### config.mk
export PLATFORM = asap7
export DESIGN_NAME = pulse_trigger_info_reader
export DESIGN_NICKNAME = d
export VERILOG_FILES = /design/src/rtl/pulse_trig_pkg.sv /design/src/rtl/pulse_trig_seq_check.sv /design/src/rtl/pulse_trigger_info_reader.sv
export SDC_FILE = /design/constraint.sdc
export NUM_CORES = 1
export LEC_CHECK = 0
export ABC_CLOCK_PERIOD_IN_PS = 720
export BUFFER_PORTS_ARGS = -buffer_cell BUFx2_ASAP7_75t_R
export CORE_MARGIN = 1.5
export CORE_UTILIZATION = 37
export CORNER = TC
export DETAILED_ROUTE_END_ITERATION = 7
export PLACE_DENSITY = 0.7
export SYNTH_ARGS = -nofsm -noshare
export SYNTH_HDL_FRONTEND = slang
export SYNTH_SLANG_ARGS = --single-unit
### constraint.sdc
# times in ps, capacitances in fF
create_clock -name clk -period 720 [get_ports clk]
set_clock_uncertainty 20 [all_clocks]
set_input_delay 0 -clock clk [delete_from_list [all_inputs] [get_ports clk]]
set_output_delay 0 -clock clk [all_outputs]
set_load 1 [all_outputs]
### src/rtl/pulse_trig_pkg.sv
// ============================================================================
// Module : pulse_trig_pkg
// Brief  : Shared FIFO word layout, FSM encodings and helpers for the Pulse
//          Trigger FIFO writer/reader pair. Optional PULSE_TRIG_TS_DELTA_EN
//          adds the W3 (timestamp delta) state.
// Rev    : 1.0  initial release
// ============================================================================
`default_nettype none

package pulse_trig_pkg;

  localparam int TRIG_NUM_W = 24;
  localparam int TS_W       = 44;
  localparam int FIFO_W     = 128;

  // FIFO word: {58'd0, trig_length[1:0], trig_num[23:0], trig_timestamp[43:0]}
  localparam int TS_LSB  = 0;
  localparam int TS_MSB  = 43;
  localparam int NUM_LSB = 44;
  localparam int NUM_MSB = 67;
  localparam int LEN_LSB = 68;
  localparam int LEN_MSB = 69;

  localparam logic [3:0] HDR_TAG_DEF = 4'hC;

  localparam int IDX_IDLE = 0;
  localparam int IDX_W0   = 1;
  localparam int IDX_W1   = 2;
  localparam int IDX_W2   = 3;
  localparam int IDX_W3   = 4;

`ifdef PULSE_TRIG_TS_DELTA_EN
  localparam int ST_W = 5;
`else
  localparam int ST_W = 4;
`endif

  localparam logic [ST_W-1:0] ST_IDLE = ST_W'(1 << IDX_IDLE);
  localparam logic [ST_W-1:0] ST_W0   = ST_W'(1 << IDX_W0);
  localparam logic [ST_W-1:0] ST_W1   = ST_W'(1 << IDX_W1);
  localparam logic [ST_W-1:0] ST_W2   = ST_W'(1 << IDX_W2);
`ifdef PULSE_TRIG_TS_DELTA_EN
  localparam logic [ST_W-1:0] ST_W3   = ST_W'(1 << IDX_W3);
`endif

  // Saturating cur - prev; a backwards step is treated as saturated too.
  function automatic logic [31:0] ts_delta(input logic [TS_W-1:0] cur,
                                           input logic [TS_W-1:0] prev);
    logic [TS_W-1:0] diff;
    diff = cur - prev;
    if (cur < prev) return '1;
    if (diff[TS_W-1:32] != '0) return '1;
    return diff[31:0];
  endfunction

endpackage

`default_nettype wire

### src/rtl/pulse_trig_seq_check.sv
// ============================================================================
// Module : pulse_trig_seq_check
// Brief  : Trigger-number continuity tracker with saturating error counter.
// Rev    : 1.0  initial release
// ============================================================================
`default_nettype none

module pulse_trig_seq_check
  import pulse_trig_pkg::*;
#(
  parameter int SEQ_CNT_W = 16
) (
  input  logic                  clk,
  input  logic                  reset,
  input  logic                  pop_i,
  input  logic [TRIG_NUM_W-1:0] trig_num_i,
  input  logic                  clear_i,
  output logic                  seq_err_o,
  output logic [SEQ_CNT_W-1:0]  err_count_o
);

  logic [TRIG_NUM_W-1:0] expected_q, expected_d;
  logic [SEQ_CNT_W-1:0]  count_q, count_d;
  logic                  w_mismatch;

  always_comb begin
    w_mismatch = pop_i && (trig_num_i != expected_q);
    // A clear wins over the resync, but the popped word still sees the old value.
    expected_d = expected_q;
    if (clear_i)
      expected_d = TRIG_NUM_W'(1);
    else if (pop_i)
      expected_d = trig_num_i + TRIG_NUM_W'(1);
    count_d = count_q;
    if (w_mismatch && (count_q != '1))
      count_d = count_q + SEQ_CNT_W'(1);
  end

  always_ff @(posedge clk or posedge reset) begin
    if (reset) begin
      expected_q <= TRIG_NUM_W'(1);
      count_q    <= '0;
    end else begin
      expected_q <= expected_d;
      count_q    <= count_d;
    end
  end

  assign seq_err_o   = w_mismatch;
  assign err_count_o = count_q;

endmodule

`default_nettype wire

### src/rtl/pulse_trigger_info_reader.sv
// ============================================================================
// Module : pulse_trigger_info_reader
// Brief  : Pops trigger-info words from the Pulse Trigger FIFO and serializes
//          them into 32-bit valid/ready frames. PULSE_TRIG_TS_DELTA_EN appends
//          a fourth word carrying the saturated timestamp delta.
// Rev    : 1.0  initial release
// ============================================================================
`default_nettype none

module pulse_trigger_info_reader
  import pulse_trig_pkg::*;
#(
  parameter logic [3:0] HDR_TAG   = HDR_TAG_DEF,
  parameter int         SEQ_CNT_W = 16
) (
  input  logic                 clk,
  input  logic                 reset,
  input  logic                 fifo_valid,
  input  logic [FIFO_W-1:0]    fifo_data,
  output logic                 fifo_ready,
  input  logic                 reset_trig_num,
  input  logic                 readout_done,
  output logic                 out_valid,
  input  logic                 out_ready,
  output logic [31:0]          out_data,
  output logic                 out_last,
  output logic [SEQ_CNT_W-1:0] seq_err_count,
  output logic [31:0]          frames_sent,
  output logic [ST_W-1:0]      state
);

  logic [ST_W-1:0]       state_q, state_d;
  logic                  out_valid_q, out_valid_d;
  logic                  out_last_q, out_last_d;
  logic [31:0]           out_data_q, out_data_d;
  logic [31:0]           frames_q, frames_d;
  logic [TS_W-1:0]       ts_q, ts_d;

  logic                  w_pop, w_accept, w_clear, w_seq_err;
  logic [1:0]            w_len;
  logic [TRIG_NUM_W-1:0] w_num;
  logic [TS_W-1:0]       w_ts;
  logic                  w_unused_hi;

  assign w_len       = fifo_data[LEN_MSB:LEN_LSB];
  assign w_num       = fifo_data[NUM_MSB:NUM_LSB];
  assign w_ts        = fifo_data[TS_MSB:TS_LSB];
  assign w_unused_hi = ^fifo_data[FIFO_W-1:LEN_MSB+1];
  assign w_pop       = fifo_valid & state_q[IDX_IDLE];
  assign w_accept    = out_valid_q & out_ready;
  assign w_clear     = reset_trig_num | readout_done;

  pulse_trig_seq_check #(
    .SEQ_CNT_W (SEQ_CNT_W)
  ) u_seq_check (
    .clk         (clk),
    .reset       (reset),
    .pop_i       (w_pop),
    .trig_num_i  (w_num),
    .clear_i     (w_clear),
    .seq_err_o   (w_seq_err),
    .err_count_o (seq_err_count)
  );

`ifdef PULSE_TRIG_TS_DELTA_EN
  logic [TS_W-1:0] prev_ts_q, prev_ts_d;
  logic            prev_vld_q, prev_vld_d;
  logic [31:0]     delta_q, delta_d;

  // The first frame after any renumbering reports a zero delta.
  always_comb begin
    prev_ts_d  = prev_ts_q;
    prev_vld_d = prev_vld_q;
    delta_d    = delta_q;
    if (w_pop) begin
      prev_ts_d  = w_ts;
      prev_vld_d = 1'b1;
      delta_d    = prev_vld_q ? ts_delta(w_ts, prev_ts_q) : 32'd0;
    end
    if (w_clear)
      prev_vld_d = 1'b0;
  end

  always_ff @(posedge clk or posedge reset) begin
    if (reset) begin
      prev_ts_q  <= '0;
      prev_vld_q <= 1'b0;
      delta_q    <= '0;
    end else begin
      prev_ts_q  <= prev_ts_d;
      prev_vld_q <= prev_vld_d;
      delta_q    <= delta_d;
    end
  end
`endif

  always_comb begin
    state_d     = state_q;
    out_valid_d = out_valid_q;
    out_last_d  = out_last_q;
    out_data_d  = out_data_q;
    frames_d    = frames_q;
    ts_d        = ts_q;
    case (state_q)
      ST_IDLE: if (w_pop) begin
        state_d     = ST_W0;
        out_valid_d = 1'b1;
        out_last_d  = 1'b0;
        out_data_d  = {HDR_TAG, w_seq_err, 1'b0, w_len, w_num};
        ts_d        = w_ts;
      end
      ST_W0: if (w_accept) begin
        state_d    = ST_W1;
        out_data_d = {20'd0, ts_q[TS_W-1:32]};
      end
      ST_W1: if (w_accept) begin
        state_d    = ST_W2;
        out_data_d = ts_q[31:0];
`ifdef PULSE_TRIG_TS_DELTA_EN
        out_last_d = 1'b0;
`else
        out_last_d = 1'b1;
`endif
      end
      ST_W2: if (w_accept) begin
`ifdef PULSE_TRIG_TS_DELTA_EN
        state_d    = ST_W3;
        out_data_d = delta_q;
        out_last_d = 1'b1;
`else
        state_d     = ST_IDLE;
        out_valid_d = 1'b0;
        out_last_d  = 1'b0;
        frames_d    = frames_q + 32'd1;
`endif
      end
`ifdef PULSE_TRIG_TS_DELTA_EN
      ST_W3: if (w_accept) begin
        state_d     = ST_IDLE;
        out_valid_d = 1'b0;
        out_last_d  = 1'b0;
        frames_d    = frames_q + 32'd1;
      end
`endif
      default: begin
        state_d     = ST_IDLE;
        out_valid_d = 1'b0;
        out_last_d  = 1'b0;
      end
    endcase
  end

  always_ff @(posedge clk or posedge reset) begin
    if (reset) begin
      state_q     <= ST_IDLE;
      out_valid_q <= 1'b0;
      out_last_q  <= 1'b0;
      out_data_q  <= '0;
      frames_q    <= '0;
      ts_q        <= '0;
    end else begin
      state_q     <= state_d;
      out_valid_q <= out_valid_d;
      out_last_q  <= out_last_d;
      out_data_q  <= out_data_d;
      frames_q    <= frames_d;
      ts_q        <= ts_d;
    end
  end

  assign fifo_ready  = w_pop;
  assign out_valid   = out_valid_q;
  assign out_last    = out_last_q;
  assign out_data    = out_data_q;
  assign frames_sent = frames_q;
  assign state       = state_q;

endmodule

`default_nettype wire

### asap7_excerpts/config.mk
# Some lines of asap7/config.mk
# The design's config.mk overrides what is set with ?=.
export DONT_USE_CELLS          = *x1p*_ASAP7* *xp*_ASAP7*
export DONT_USE_CELLS          += SDF* ICG*
export IO_PLACER_H             ?= M4
export IO_PLACER_V             ?= M5
export PLACE_DENSITY ?= 0.60
export MIN_ROUTING_LAYER       ?= M2
export MIN_CLK_ROUTING_LAYER   ?= M4
export MAX_ROUTING_LAYER       ?= M7
### asap7_excerpts/tech.lef
# Some lines of asap7/lef/asap7_tech_1x_201209.lef
LAYER M1
  TYPE ROUTING ;
  DIRECTION VERTICAL ;
  PITCH 0.036 ;
  WIDTH 0.018 ;
END M1
LAYER M2
  TYPE ROUTING ;
  DIRECTION HORIZONTAL ;
  WIDTH 0.018 ;
  PITCH 0.045 0.036 ;
END M2
LAYER M3
  TYPE ROUTING ;
  DIRECTION VERTICAL ;
  PITCH 0.036 ;
  WIDTH 0.018 ;
END M3
LAYER M4
  TYPE ROUTING ;
  DIRECTION HORIZONTAL ;
  PITCH 0.048 ;
  WIDTH 0.024 ;
END M4
LAYER M5
  TYPE ROUTING ;
  DIRECTION VERTICAL ;
  PITCH 0.048 ;
  WIDTH 0.024 ;
END M5
LAYER M6
  TYPE ROUTING ;
  DIRECTION HORIZONTAL ;
  PITCH 0.064 ;
  WIDTH 0.032 ;
END M6
LAYER M7
  TYPE ROUTING ;
  DIRECTION VERTICAL ;
  PITCH 0.064 ;
  WIDTH 0.032 ;
  TYPE ROUTING ;
  DIRECTION VERTICAL ;
END M7
# Some lines of asap7/lef/asap7sc7p5t_28_R_1x_220121a.lef
SITE asap7sc7p5t
  CLASS CORE ;
  SIZE 0.054 BY 0.270 ;
END asap7sc7p5t
### asap7_excerpts/setRC.tcl
# Some lines of asap7/setRC.tcl
# kohm/um and fF/um, for estimates until the routed wires are extracted.
set_layer_rc -layer M2 -resistance 4.62311E-02 -capacitance 1.84542E-01
set_layer_rc -layer M3 -resistance 3.63251E-02 -capacitance 1.53955E-01
set_layer_rc -layer M4 -resistance 2.03083E-02 -capacitance 1.89434E-01
set_layer_rc -layer M5 -resistance 1.93005E-02 -capacitance 1.71593E-01
set_layer_rc -layer M6 -resistance 1.18619E-02 -capacitance 1.76146E-01
set_layer_rc -layer M7 -resistance 1.25311E-02 -capacitance 1.47030E-01
set_wire_rc -signal -resistance 3.23151E-02 -capacitance 1.73323E-01
set_wire_rc -clock -resistance 5.13971E-02 -capacitance 1.44549E-01
### asap7_excerpts/cells.lib
/* Excerpt of the cell library that the flow read, with its values unchanged. It holds, for a
   selection of cell families, the type with the most instances after synthesis (run 1). It also
   covers part of the worst setup path after layout (run 1). Delay tables are given for some arcs of
   that path. Of an arc's conditions, only those that set its delay on the path are kept. The other
   tables are samples, cut to their first index points. Units and nominal conditions, the same in
   each file, are given once. Everything else is left out. */
/* asap7/lib/NLDM/asap7sc7p5t_INVBUF_RVT_TT_nldm_220122.lib.gz */
library (asap7sc7p5t_INVBUF_RVT_TT_nldm_211120) {
  delay_model : table_lookup;
  capacitive_load_unit (1,ff);
  leakage_power_unit : "1pW";
  time_unit : "1ps";
  voltage_unit : "1V";
  nom_temperature : 25;
  nom_voltage : 0.7;
  operating_conditions (PVT_0P7V_25C) {
    process : 1;
    temperature : 25;
    voltage : 0.7;
  }
  cell (INVx1_ASAP7_75t_R) {
    area : 0.04374;
    leakage_power () {
      value : 51.1588;
    }
    pin (Y) {
      direction : output;
      function : "!A";
      max_capacitance : 46.08;
    }
    pin (A) {
      direction : input;
      capacitance : 0.619928;
    }
  }
}
/* asap7/lib/NLDM/asap7sc7p5t_OA_RVT_TT_nldm_211120.lib.gz */
library (asap7sc7p5t_OA_RVT_TT_nldm_211120) {
  lu_table_template (delay_template_7x7_x1) {
    variable_1 : input_net_transition;
    variable_2 : total_output_net_capacitance;
  }
  power_lut_template (power_template_7x7_x1) {
    variable_1 : input_transition_time;
    variable_2 : total_output_net_capacitance;
  }
  cell (OA21x2_ASAP7_75t_R) {
    area : 0.10206;
    leakage_power () {
      value : 177.822;
    }
    pin (Y) {
      direction : output;
      function : "(A1 * B) + (A2 * B)";
      max_capacitance : 92.16;
      timing () {
        related_pin : "B";
        timing_sense : positive_unate;
        timing_type : combinational;
        when : "(A1 * !A2)";
        cell_rise (delay_template_7x7_x1) {
          index_1 ("5, 10, 20, 40, 80, 160, 320");
          index_2 ("1.44, 2.88, 5.76, 11.52, 23.04, 46.08, 92.16");
          values ( \
            "21.7928, 25.4705, 31.8497, 43.6419, 66.6094, 112.272, 203.448", \
            "22.9436, 26.6196, 33.0126, 44.8115, 67.7867, 113.45, 204.626", \
            "25.2324, 28.9025, 35.2839, 47.0827, 70.0692, 115.737, 206.917", \
            "29.2952, 33.0099, 39.4472, 51.2875, 74.2873, 119.955, 211.137", \
            "35.3927, 39.2085, 45.718, 57.6294, 80.7269, 126.425, 217.599", \
            "43.9124, 47.909, 54.5765, 66.5786, 89.7647, 135.739, 226.766", \
            "55.1543, 59.5648, 66.5564, 78.8002, 101.9, 147.681, 239.123" \
          );
        }
      }
      internal_power () {
        related_pin : "B";
        when : "(!A1 * A2)";
        rise_power (power_template_7x7_x1) {
          index_1 ("5, 10");
          index_2 ("1.44, 2.88, 5.76");
          values ( \
            "0.171632, 0.179926, 0.188341", \
            "0.167973, 0.176017, 0.184647" \
          );
        }
      }
    }
    pin (A1) {
      direction : input;
      capacitance : 0.554684;
    }
    pin (A2) {
      direction : input;
      capacitance : 0.584891;
    }
    pin (B) {
      direction : input;
      capacitance : 0.572654;
    }
  }
}
/* asap7/lib/NLDM/asap7sc7p5t_SEQ_RVT_TT_nldm_220123.lib */
library (asap7sc7p5t_SEQ_RVT_TT_nldm_220123) {
  lu_table_template (delay_template_7x7) {
    variable_1 : input_net_transition;
    variable_2 : total_output_net_capacitance;
  }
  power_lut_template (passive_power_template_7x1) {
    variable_1 : input_transition_time;
  }
  cell (DFFASRHQNx1_ASAP7_75t_R) {
    area : 0.37908;
    leakage_power () {
      value : 288.555;
    }
    pin (QN) {
      direction : output;
      function : "IQN";
      max_capacitance : 46.08;
      timing () {
        related_pin : "CLK";
        timing_sense : non_unate;
        timing_type : rising_edge;
        cell_rise (delay_template_7x7) {
          index_1 ("5, 10, 20, 40, 80, 160, 320");
          index_2 ("0.72, 1.44, 2.88, 5.76, 11.52, 23.04, 46.08");
          values ( \
            "51.286, 56.4726, 65.0016, 79.1087, 103.387, 149.391, 240.437", \
            "53.0107, 58.1956, 66.7304, 80.8384, 105.117, 151.12, 242.151", \
            "56.3661, 61.5683, 70.0939, 84.197, 108.496, 154.343, 245.679", \
            "61.9452, 67.1315, 75.668, 89.7751, 114.05, 160.054, 251.087", \
            "69.8395, 75.034, 83.5705, 97.6775, 121.97, 167.944, 259.157", \
            "80.5917, 85.7686, 94.3048, 108.414, 132.658, 178.637, 269.669", \
            "94.6007, 99.7828, 108.309, 122.414, 146.703, 192.672, 283.54" \
          );
        }
      }
    }
    pin (CLK) {
      direction : input;
      capacitance : 0.462899;
      internal_power () {
        when : "(!D * !RESETN * !SETN * !QN)";
        rise_power (passive_power_template_7x1) {
          index_1 ("5, 10, 20");
          values ( \
            "0.267014, 0.264108, 0.259228" \
          );
        }
      }
    }
    pin (D) {
      direction : input;
      capacitance : 0.561679;
    }
    pin (RESETN) {
      direction : input;
      capacitance : 0.73979;
    }
    pin (SETN) {
      direction : input;
      capacitance : 1.07945;
    }
    ff (IQN,IQNN) {
      clear : "!SETN";
      clocked_on : "CLK";
      next_state : "!D";
      preset : "!RESETN";
    }
  }
}
/* asap7/lib/NLDM/asap7sc7p5t_SIMPLE_RVT_TT_nldm_211120.lib.gz */
library (asap7sc7p5t_SIMPLE_RVT_TT_nldm_211120) {
  lu_table_template (delay_template_7x7_x1) {
    variable_1 : input_net_transition;
    variable_2 : total_output_net_capacitance;
  }
  cell (AND4x1_ASAP7_75t_R) {
    area : 0.10206;
    pin (Y) {
      direction : output;
      function : "(A * B * C * D)";
      max_capacitance : 46.08;
      timing () {
        related_pin : "B";
        timing_sense : positive_unate;
        timing_type : combinational;
        cell_fall (delay_template_7x7_x1) {
          index_1 ("5, 10, 20, 40, 80, 160, 320");
          index_2 ("0.72, 1.44, 2.88, 5.76, 11.52, 23.04, 46.08");
          values ( \
            "14.7378, 17.4106, 22.2959, 31.7284, 50.4428, 87.7776, 162.379", \
            "16.6096, 19.2973, 24.1947, 33.6334, 52.3494, 89.6741, 164.287", \
            "20.0364, 22.7254, 27.6096, 37.0764, 55.809, 93.1557, 167.758", \
            "25.2382, 28.0308, 33.0519, 42.5516, 61.287, 98.6214, 173.244", \
            "32.2405, 35.1427, 40.2914, 49.862, 68.6859, 106.051, 180.658", \
            "41.3311, 44.619, 49.9686, 59.5894, 78.4242, 115.84, 190.495", \
            "52.9947, 56.6409, 62.5462, 72.4795, 91.2941, 128.669, 203.316" \
          );
        }
      }
    }
    pin (A) {
      direction : input;
      capacitance : 0.59462;
    }
    pin (B) {
      direction : input;
      capacitance : 0.552521;
    }
    pin (C) {
      direction : input;
      capacitance : 0.549304;
    }
    pin (D) {
      direction : input;
      capacitance : 0.567779;
    }
  }
}
# After elaboration in Yosys (flattened, before gate mapping)
# Cells that the tools add are included.
# classes
n_bitwise	5
reduce_logical	11
eq_ne	10
mux	17
add_sub_neg	3
# ops
op	count
32-bit two-way mux	3
32-bit case mux with 3 select lines	1
24-bit two-way mux	2
32-bit by 1-bit adder with 32-bit output, second input constant	1
24-bit by 1-bit adder with 24-bit output, second input constant	1
24-bit inequality test	1
16-bit by 1-bit adder with 16-bit output, second input constant	1
4-bit two-way mux	4
16-bit inequality test, second input constant	1
4-bit case mux with 4 select lines	1
4-bit AND reduction	3
2-bit inequality test, second input constant	3
4-bit by 1-bit equality test with 1-bit output, second input constant	1
4-bit by 2-bit equality test with 1-bit output, second input constant	1
4-bit by 3-bit equality test with 1-bit output, second input constant	1
4-bit equality test, second input constant	1
1-bit two-way mux	4
1-bit case mux with 4 select lines	1
2-bit AND reduction	2
1-bit case mux with 3 select lines	1
3-bit AND reduction	1
3-bit nonzero test	1
1-bit AND	2
1-bit logical AND	2
5 further kinds	6
# word_totals
ff_bits	154
word_cells	54
out_inout_bits	87

# Logic depth before layout (Yosys ltp)
# Gate-level depths: netlist (run 1).
# depth
depth_word	4
depth_mapped	9
ltp_nobuf	6

# Hierarchy
# Synthesis (run 1) repeated with hierarchy kept, for this count alone.
# hier_totals
hier_cells	765
area_unflattened_um2	119.614
# modules_own_cells
mod	area_per_inst_um2	cells_each	n_inst
pulse_trigger_info_reader	81.823	531	1
pulse_trig_seq_check	37.791	234	1

# Worst setup path after synthesis (run 1)
# Ideal clock, no wire load.
# synth_timing
kind	reg-to-reg
startpoint	register state_q[1] (netlist: state[1])
endpoint	register frames_q[17] (netlist: frames_sent[17])
setup_slack_ps	318.0
stages_incl_launch_ff	10
arrival_ps	357.1
n_path_buf	3
cell_sequence	DFFASRHQNx1 -> INVx4 -> OR5x1 -> BUFx3 -> OR5x1 -> BUFx3 -> OR5x1 -> BUFx3 -> OR4x1 -> XNOR2x1
# synth_via
elab_chain_cells	2
# synth_rtl
element	line	source
start: declaration	pulse_trigger_info_reader.sv:32	logic [ST_W-1:0] state_q, state_d;
start signal: assignment	pulse_trigger_info_reader.sv:162	state_q <= state_d;
4-bit equality test	pulse_trigger_info_reader.sv:104	case (state_q)
2-bit AND reduction (no line)	n/a	
end signal: assignment	pulse_trigger_info_reader.sv:166	frames_q <= frames_d;
end: declaration	pulse_trigger_info_reader.sv:36	logic [31:0] frames_q, frames_d;
# No other way between the ends.
# A chain may end at the register's enable or synchronous reset.

# Worst setup path in the final report (run 1)
# layout_timing
startpoint	register state_q[0] (netlist: state[0])
endpoint	register out_data_q[25] (netlist: out_data[25])
# layout_via
elab_chain_cells	3
word_cells_on_any_way	10
cone_classes	6 x eq/ne; 1 x mux; 1 x bitwise; 2 x reduce/logical
# layout_rtl
element	line	source
4-bit by 1-bit equality test with 1-bit output, or another cell as far along	pulse_trigger_info_reader.sv:104	
2-bit by 1-bit inequality test with 1-bit output (no line), or another cell as far along	n/a	
4-bit AND reduction (no line)	n/a	
end signal: assignment	pulse_trigger_info_reader.sv:165	out_data_q <= out_data_d;
end: declaration	pulse_trigger_info_reader.sv:35	logic [31:0] out_data_q, out_data_d;
# Parallel ways exist; a longest one is shown, timed or not.

# Use of the excerpt's cells after synthesis (run 1)
# synth_cell_usage
cell	count	total_area_um2
DFFASRHQNx1	154	58.378
INVx1	107	4.680
OA21x2	74	7.552
AND4x1	16	1.633
types not in the excerpt (23)	381	43.128
total	732	115.372

# Cell delays on the worst setup path of the routed design (run 1)
# Extracted parasitics: loads include the wires, and delays are computed at the effective capacitance, not at the whole load.
# layout_launch
kind	reg-to-reg
launch_clk_at_ps	87.3
# layout_arcs
cell	pins	edges	input_wire_delay_ps	input_transition_ps	load_cap_fF	cell_delay_ps
DFFASRHQNx1	CLK to QN	rise to rise	0.0	20.1	3.77	74.2
INVx1	A to Y	rise to fall	0.5	48.1	3.02	26.7
AND4x1	B to Y	fall to fall	0.3	31.4	16.12	71.0
NAND2x1	B to Y	fall to rise	4.5	122.0	2.06	41.9
BUFx3	A to Y	rise to rise	0.2	47.2	67.60	96.7
OA21x2	B to Y	rise to rise	1.2	228.5	23.43	92.6
AO221x1	C to Y	rise to rise	1.9	117.2	0.72	41.0
BUFx2	A to Y	rise to rise	0.1	15.4	0.97	19.6
OA21x2	B to Y	rise to rise	0.1	8.7	0.59	20.5
BUFx2	A to Y	rise to rise	0.0	15.7	0.60	18.9
# layout_path_end
arrival_ps	599.2
required_ps	767.2
setup_slack_ps	168.0

==> results of run 1 <==
-- worst max-delay path: stages (launching register included) --
cell         delay [ps]
DFFASRHQNx1          74
INVx1                27
AND4x1               71
NAND2x1              42
BUFx3                97
OA21x2               93
AO221x1              41
BUFx2                20
OA21x2               20
BUFx2                19
-- power groups by stage --
stage / registers [mW] / clock network (mW) / logic, mW
after CTS: 0.372 / 0.240 / 0.414
after global placement: 0.376 / 0 / 0.345
final: 0.374 / 0.239 / 0.475
after detailed placement: 0.377 / 0 / 0.348
after floorplan: 0.373 / 0 / 0.277
after global routing: 0.377 / 0.249 / 0.495
-- per-layer routing --
metal | vias to the layer above | wire (µm) | GRT usage [%]
M7 | - | 0 | 0
M6 | 0 | 0 | 0
M1 | 3811 | - | -
M5 | 0 | 108 | 1.63
M2 | 5612 | 1100 | 18.0
M3 | 842 | 1670 | 16.2
M4 | 125 | 422 | 3.15
-- timing repair --
action,in CTS,in global routing
endpoints found under the hold margin,200,194
hold buffers,236,220
gates resized for setup,0,0
endpoints found under the setup margin,0,0
-- cells in the final DEF (no fill, tap or decap), types with 5 or more instances in the layout --
master,instances
OR4x1,16
DFFASRHQNx1,154
NAND2x1,36
CKINVDCx5p33,5
TIEHIx1,154
NOR2x1,12
BUFx10,17
OR5x1,11
AND4x1,16
OR2x2,17
BUFx2,617
XNOR2x2,61
OA21x2,74
AND2x2,14
OAI22x1,35
OAI21x1,11
AND3x1,12
INVx1,106
XOR2x2,24
AO221x1,14
OR3x1,33
AO21x1,33
-- final timing paths --
kind / depth (start not counted) / to / start / slack [ps]
worst min-delay path: 7 / u_seq_check.expected_q[2] / fifo_data[44] / 4
min in group asynchronous: 9 / u_seq_check.expected_q[0] / reset / 19
max in group asynchronous: 9 / state[0] / reset / 566
worst max register to register: 9 / out_data[25] / state[0] / 168
worst max-delay path: 9 / out_data[25] / state[0] / 168
worst min register to register: 1 / out_data[29] / out_data[29] / 37
-- flip-flops by register name (all words and copies together) (netlist names) --
name and cells:
u_seq_check.err_count_o 16, ts_q 44, state 4, u_seq_check.expected_q 24
out_last 1, frames_sent 32, out_data 32, out_valid 1
-- synth_stat cells, types with 2 or more instances --
cell | count | area share (%)
BUFx2 | 36 | 2.3
NOR2x1 | 12 | 0.91
OAI21x1 | 11 | 1.1
OR4x1 | 16 | 1.4
AO221x1 | 14 | 1.8
BUFx3 | 3 | 0.23
OR2x2 | 17 | 1.3
AND2x2 | 14 | 1.1
AO21x1 | 33 | 2.5
OAI22x1 | 35 | 4.4
XNOR2x2 | 61 | 8.5
AND3x1 | 12 | 0.91
OR3x1 | 33 | 2.5
OA22x2 | 2 | 0.25
OA211x2 | 3 | 0.30
OR5x1 | 11 | 1.1
NAND2x1 | 36 | 2.7
XOR2x2 | 24 | 3.3
DFFASRHQNx1 | 154 | 51
AND5x1 | 4 | 0.40
INVx1 | 107 | 4.1
AND4x1 | 16 | 1.4
OA21x2 | 74 | 6.5
-- per-stage QoR --
stage	hold WS [ps]	setup slack [ps]	power, mW
after global placement	7.18	189	0.722
after floorplan	-9.33	113	0.650
after CTS	-59.1	165	1.03
final	3.53	168	1.09
after detailed placement	7.26	185	0.725
after global routing	-0.0592	146	1.12
-- layout make-up --
| class | count | area share [%] |
|---|---|---|
| sequential | 154 | 33.3 |
| multi-input combinational | 430 | 28.2 |
| timing repair buffer | 623 | 26.1 |
| tie | 154 | 3.85 |
| inverter | 108 | 2.75 |
| clock buffer | 19 | 2.14 |
| tap | 128 | 2.13 |
| clock inverter | 13 | 1.57 |
-- logic make-up (layout without fill, tap and decap cells) --
group           after synthesis  count (layout)  share of synthesized area (%)
buf+inv                     147             763                           6.63
other cells                   1             154                         0.0379
xor+xnor                     86              86                           12.0
compound gates              173             173                           17.0
simple gates                171             171                           13.7
flops                       154             154                           50.6
==> impl_metrics.py, run 1 <==
metrics = {
    "route": {
        "detail_route.wl_per_cell_um": 2.03,
        "drcViolationCount": 0,
        "dr.pass1.iters": 5,
        "via_per_inst": 6.38,
        "drtIter0Drc": 262,
        "ant_nets": 0,
        "wirelength_um": 3300,
        "num_vias": 10390,
    },
    "layout": {
        "nets": 1622,
        "final_util_pct": 57.6,
        "multi_input_comb_area_um2": 49.3,
        "layout.cells.non_filler": 1629,
        "fin_area_um2": 175,
        "regArea_um2": 58.4,
        "drive_gt1_share_pct": 56.8,
        "diodes": 0,
        "synthToLayoutAreaGrowth_pct": 51.8,
        "fill_cells": 1420,
    },
    "pwr": {
        "p_sw_mw": 0.375,
        "p_int_mw": 0.713,
        "swShare_pct": 34.4,
        "clkPwrFrac_pct": 22.0,
        "leakagePower_nw": 126,
        "combPwrFrac_pct": 43.6,
        "ir_drop_mv": 2.21,
        "seqPwrFrac_pct": 34.4,
        "power-per-cell-area_nw_per_um2": 6210,
    },
    "sta": {
        "fin_crit_sh_pct": 76.7,
        "worst_slew_pin_slew_ps": 258,
        "slew_headroom_pct": 19.3,
        "hold_viol": 0,
        "setup_tns_ps": 0,
        "finalSetupViolCount": 0,
        "rsz0062_at_grt": "no",
        "slew_violations": 0,
        "min_period_ps": 552,
        "timing.fmax_mhz": 1810,
    },
    "place": {
        "place_hpwl_um": 1870,
        "place_area_um2": 135,
        "dp.cells": 1141,
        "place.gp.congestion": 0.554,
        "numPortBuffers": 162,
    },
    "floorplanning": {
        "rows": 64,
        "die_h_um": 20.7,
        "core_um2": 304,
        "initial_core_util_pct": 37.9,
        "die_area_um2": 427,
        "die_w_um": 20.7,
        "pin_count": 221,
    },
    "clocking": {
        "cts_buffers": 17,
        "postCtsSetupBuffers": 0,
        "clock_sinks": 154,
        "cts_tree": "built",
        "htreeDepth": 4,
        "clkTransAtPathRegs_ps": 20,
        "root_buffer": "BUFx4",
        "clock_latency_ps": 87,
        "clk_path_buf_depth": 2,
    },
    "synth": {
        "netlist_area_um2": 115,
        "postSynthCellCount": 732,
        "yosys_most_used_dff": "DFFASRHQNx1",
        "ys_seq_elements": 154,
        "ys_seq_area_share_pct": 50.6,
        "synth_warnings": 1,
        "synth_cell_types": 27,
        "synth-async-reset-ratio_pct": 100,
        "synth.avg_cell_area_um2": 0.158,
    },
    "min_path": {
        "hold_class": "in -> reg",
    },
    "flow_run": {
        "cap_violations": 0,
    },
    "run_status": {
        "status": "finished clean",
    },
    "setup_path": {
        "crit_type": "reg -> reg",
        "crit_path_start_kind": "flip-flop",
        "critPathMaxFanout": 75,
        "end_kind": "flip-flop",
        "crit_required_ps": 767,
        "arrival_ps": 599,
    },
    "grt": {
        "grt-ovfl-total": 0,
        "grt_usage_pct": 7.97,
        "grt_first_pass_wirelength_um": 4430,
        "grt_start_max_net_pins": 99,
        "grt_pass1_vias": 8530,
    },
}
No activity file was read; power rests on OpenSTA's default activity.
==> run 2: changes to the inputs <==
- ABC_CLOCK_PERIOD_IN_PS: 720 -> 497
- PLACE_DENSITY: 0.7 -> 0.72
- clock period: 720 -> 497 ps (I/O delays scaled with it)
==> impl_metrics.py, run 2 (synthesis results as in run 1) <==
metrics = {
    "layout": {
        "drive_gt1_share_pct": 55.4,
        "fin_area_um2": 170,
        "final_util_pct": 56.0,
        "fill_cells": 1372,
        "layout_common_cells": "568 x BUFx2, 154 x DFFASRHQNx1, 154 x TIEHIx1",
        "largest_register_ffs": 44,
        "nets": 1577,
        "top_register": "ts_q",
        "diodes": 0,
        "mostFrequentLayoutCell": "BUFx2",
        "synthToLayoutAreaGrowth_pct": 47.6,
    },
    "floorplanning": {
        "die_area_um2": 427,
        "initial_core_util_pct": 37.9,
        "rows": 64,
        "die_h_um": 20.7,
        "pin_count": 221,
        "core_um2": 304,
        "die_w_um": 20.7,
    },
    "grt": {
        "grt-ovfl-total": 0,
        "grt_start_max_net_pins": 71,
        "grt_usage_pct": 8.01,
        "grt_first_pass_wirelength_um": 4430,
        "grt_pass1_vias": 8377,
    },
    "route": {
        "via_per_inst": 6.37,
        "wirelength_um": 3150,
        "drcViolationCount": 0,
        "num_vias": 10089,
        "drtIter0Drc": 301,
        "ant_nets": 0,
        "dr.pass1.iters": 6,
        "detail_route.wl_per_cell_um": 1.99,
    },
    "setup_path": {
        "critPathMaxFanout": 8,
        "rrSetupSlack_ps": 61,
        "crit_path_start_kind": "flip-flop",
        "crit_type": "reg -> reg",
        "end_kind": "flip-flop",
        "arrival_ps": 481,
        "crit_required_ps": 543,
    },
    "place": {
        "place_hpwl_um": 1920,
        "place.gp.congestion": 0.550,
        "numPortBuffers": 162,
        "place_area_um2": 136,
    },
    "clocking": {
        "postCtsSetupBuffers": 0,
        "root_buffer": "BUFx4",
        "clock_latency_ps": 86,
        "clock_sinks": 154,
        "clk_path_buf_depth": 2,
        "htreeDepth": 4,
        "cts_buffers": 17,
        "cts_tree": "built",
        "cts_hold_buf": 236,
        "clkTransAtPathRegs_ps": 16,
    },
    "sta": {
        "fin_crit_sh_pct": 87.6,
        "slew_violations": 0,
        "timing.fmax_mhz": 2300,
        "setup_tns_ps": 0,
        "rsz0062_at_grt": "no",
        "worst_slew_pin_slew_ps": 189,
        "min_period_ps": 436,
        "hold_viol": 0,
        "hold_ws_ps": 1.68,
        "slew_headroom_pct": 41.0,
        "finalSetupViolCount": 0,
    },
    "flow_run": {
        "cap_violations": 0,
    },
    "pwr": {
        "leakagePower_nw": 123,
        "power-per-cell-area_nw_per_um2": 8790,
        "ir_drop_mv": 3.32,
    },
    "run_status": {
        "status": "finished clean",
    },
    "min_path": {
        "hold_class": "in -> reg",
    },
}
[run 2: worst paths after layout]
check	cells after the start	startpoint	to
setup / recovery	6	state[1]	frames_sent[16]
hold / removal	6	fifo_data[61]	out_data[17]
setup reg to reg	6	state[1]	frames_sent[16]
hold reg to reg	1	out_data[29]	out_data[29]
max in group asynchronous	9	reset	state[1]
min in group asynchronous	9	reset	u_seq_check.expected_q[0]
[run 2: area by class of cell]
class                      count  area (µm²)  share of cell area (%)
tie                          154        6.74                    3.96
inverter                     108        4.81                    2.83
sequential                   154        58.4                    34.3
multi-input combinational    430        49.3                    28.9
timing repair buffer         578        42.6                    25.0
clock buffer                  18        3.57                    2.10
tap                          128        3.73                    2.19
clock inverter                13        1.17                   0.685
[run 2: where the power goes]
part           total [mW]  internal (mW)  leakage (nW)  switching (mW)
Combinational       0.640          0.352          89.1           0.287
Clock               0.317          0.162          6.72           0.155
Sequential          0.540          0.474          27.0          0.0662
[run 2: through the flow]
step,worst slack (ps),power [mW],cells
6_report,61.5,1.50,1583
5_1_grt,49.1,1.54,1583
4_1_cts,57.5,1.46,1412
3_5_place_dp,61.4,1.05,1145
3_3_place_gp,64.6,1.05,1145
2_1_floorplan,95.0,0.940,885
[run 2: worst max-delay path, cell delays in order (launching register included)]
cell and delay, ps:
DFFASRHQNx1 84, INVx4 14, OR5x1 73, OR5x1 79, OR5x1 74, OR3x1 37, XNOR2x2 30
[run 2: layer usage]
layer / routed length, µm / share of wire (%) / track usage, % / up-vias
M7: 0 / 0 / 0 / -
M5: 77 / 2.4 / 1.64 / 2
M6: 0 / 0 / 0 / 0
M2: 1050 / 33 / 18.5 / 5511
M4: 402 / 13 / 2.71 / 94
M1: - / - / - / 3719
M3: 1610 / 51 / 16.2 / 763
==> run 3: changes to the inputs <==
- ABC_CLOCK_PERIOD_IN_PS: 497 -> 440
- PLACE_DENSITY: 0.72 -> 0.7
- clock period: 497 -> 440 ps (I/O delays scaled with it)
==> impl_metrics.py, run 3 (synthesis results as in run 1) <==
metrics = {
    "grt": {
        "grt-ovfl-total": 0,
        "grt_start_max_net_pins": 77,
        "grt_pass1_vias": 8574,
        "grt_first_pass_wirelength_um": 4540,
        "grt_usage_pct": 8.18,
    },
    "clocking": {
        "clk_path_buf_depth": 2,
        "clkTransAtPathRegs_ps": 20,
        "cts_tree": "built",
        "clock_latency_ps": 88,
        "clock_sinks": 154,
        "htreeDepth": 4,
        "cts_buffers": 17,
        "root_buffer": "BUFx4",
    },
    "place": {
        "place_hpwl_um": 1910,
        "dp_slack_ps": 29.1,
        "numPortBuffers": 162,
        "place.gp.congestion": 0.535,
    },
    "setup_path": {
        "arrival_ps": 467,
        "crit_start": "state[1]",
        "max_stage_delay_ps": 86,
        "crit_slowest_cell": "DFFASRHQNx1",
        "crit_type": "reg -> reg",
        "crit_path_start_kind": "flip-flop",
        "crit_top_cell": "OR5x1",
        "r2r_end": "frames_sent[26]",
        "r2r-start": "state[1]",
        "critPathCapture": "frames_sent[26]",
        "r2r_cells": 6,
        "end_kind": "flip-flop",
        "crit_required_ps": 485,
        "crit_chain": "INVx4 -> OR5x1 -> OR5x1 -> OR3x1 -> OR4x1 -> XNOR2x2",
        "critPathMaxFanout": 8,
        "rrSetupSlack_ps": 18,
    },
    "route": {
        "num_vias": 10349,
        "drtIter0Drc": 329,
        "ant_nets": 0,
        "detail_route.wl_per_cell_um": 2.02,
        "dr.pass1.iters": 4,
        "via_per_inst": 6.35,
        "wirelength_um": 3300,
        "drcViolationCount": 0,
    },
    "layout": {
        "top_register": "ts_q",
        "diodes": 0,
        "synthToLayoutAreaGrowth_pct": 51.1,
        "layout_common_cells": "611 x BUFx2, 154 x DFFASRHQNx1, 154 x TIEHIx1",
        "fill_cells": 1392,
        "largest_register_ffs": 44,
        "nets": 1625,
        "multi_input_comb_area_um2": 49.3,
        "mostFrequentLayoutCell": "BUFx2",
        "regArea_um2": 58.4,
        "drive_gt1_share_pct": 56.8,
    },
    "pwr": {
        "ir_drop_mv": 3.83,
        "power-per-cell-area_nw_per_um2": 10100,
        "leakagePower_nw": 127,
        "finalPower_mw": 1.77,
    },
    "floorplanning": {
        "core_um2": 304,
        "initial_core_util_pct": 37.9,
        "die_w_um": 20.7,
        "die_h_um": 20.7,
        "rows": 64,
        "pin_count": 221,
        "die_area_um2": 427,
    },
    "sta": {
        "slew_headroom_pct": 49.8,
        "finalSetupViolCount": 0,
        "timing.fmax_mhz": 2370,
        "slew_violations": 0,
        "hold_viol": 0,
        "fin_crit_sh_pct": 95.9,
        "hold_ws_ps": 2.56,
        "worst_slew_pin_slew_ps": 161,
        "timing.final.ws_setup_ps": 17.9,
        "min_period_ps": 422,
        "setup_tns_ps": 0,
        "rsz0062_at_grt": "no",
    },
    "min_path": {
        "hold_class": "in -> reg",
    },
    "flow_run": {
        "cap_violations": 0,
    },
    "run_status": {
        "status": "finished clean",
    },
}
## run 3: cell count changes in the layout (fill, tap and decap cells not counted), sizes merged
| cell | before | now |
|---|---|---|
| BUF | 596 | 646 |
| CKINVDC | 0 | 1 |
| INV | 121 | 118 |
## run 3: worst min path at each step
stage	start	to	slack [ps]	depth (start not counted)
2_1_floorplan	fifo_data[0]	ts_q[0]	-9	1
3_3_place_gp	fifo_data[30]	ts_q[30]	7	2
4_1_cts	fifo_data[60]	u_seq_check.expected_q[16]	-60	3
5_1_grt	fifo_data[44]	u_seq_check.expected_q[2]	0.6	7
3_5_place_dp	fifo_data[25]	ts_q[25]	7	2
6_report	fifo_data[61]	out_data[17]	3	6
## run 3: layout make-up
type / instances / share of cell area (%)
Multi-Input combinational cell: 430 / 28.3
Tap cell: 128 / 2.14
Clock buffer: 20 / 2.25
Inverter: 108 / 2.76
Timing Repair Buffer: 626 / 26.5
Tie cell: 154 / 3.86
Clock inverter: 11 / 0.728
Sequential cell: 154 / 33.5
## run 3: timing repair
| action | in CTS | in global routing |
|---|---|---|
| setup buffers | 0 | 0 |
| hold buffers | 240 | 210 |
| endpoints found under the hold margin | 184 | 92 |
## run 3: power breakdown
group          internal [mW]  leakage (nW)  switching (mW)
clock network          0.197          7.11           0.177
logic                  0.441          93.0           0.345
registers              0.535          27.0          0.0731
total                   1.17           127           0.596
## run 3: per-stage QoR
step / std cells / util [%] / cell area, µm²
global placement: 1150 / 44.8 / 136
CTS: 1421 / 52.3 / 159
finish: 1631 / 57.3 / 174
floorplan: 885 / - / 122
global route: 1631 / 57.3 / 174
detailed placement: 1150 / 44.8 / 136
## run 3: worst max-delay path: cells and delay by family (launching register included)
| family | cells | cell delay, ps |
|---|---|---|
| buffers and inverters | 1 | 15 |
| flip-flops | 1 | 86 |
| AND/OR/NAND/NOR | 4 | 243 |
| XOR/XNOR | 1 | 30 |
## run 3: routing by layer
metal  vias to the layer above  GRT usage, %  routed length, µm
M4                         108          2.60                394
M7                           -             0                  0
M3                         775          16.8               1710
M1                        3815             -                  -
M5                           0          1.81                 91
M2                        5651          18.6               1110
M6                           0             0                  0
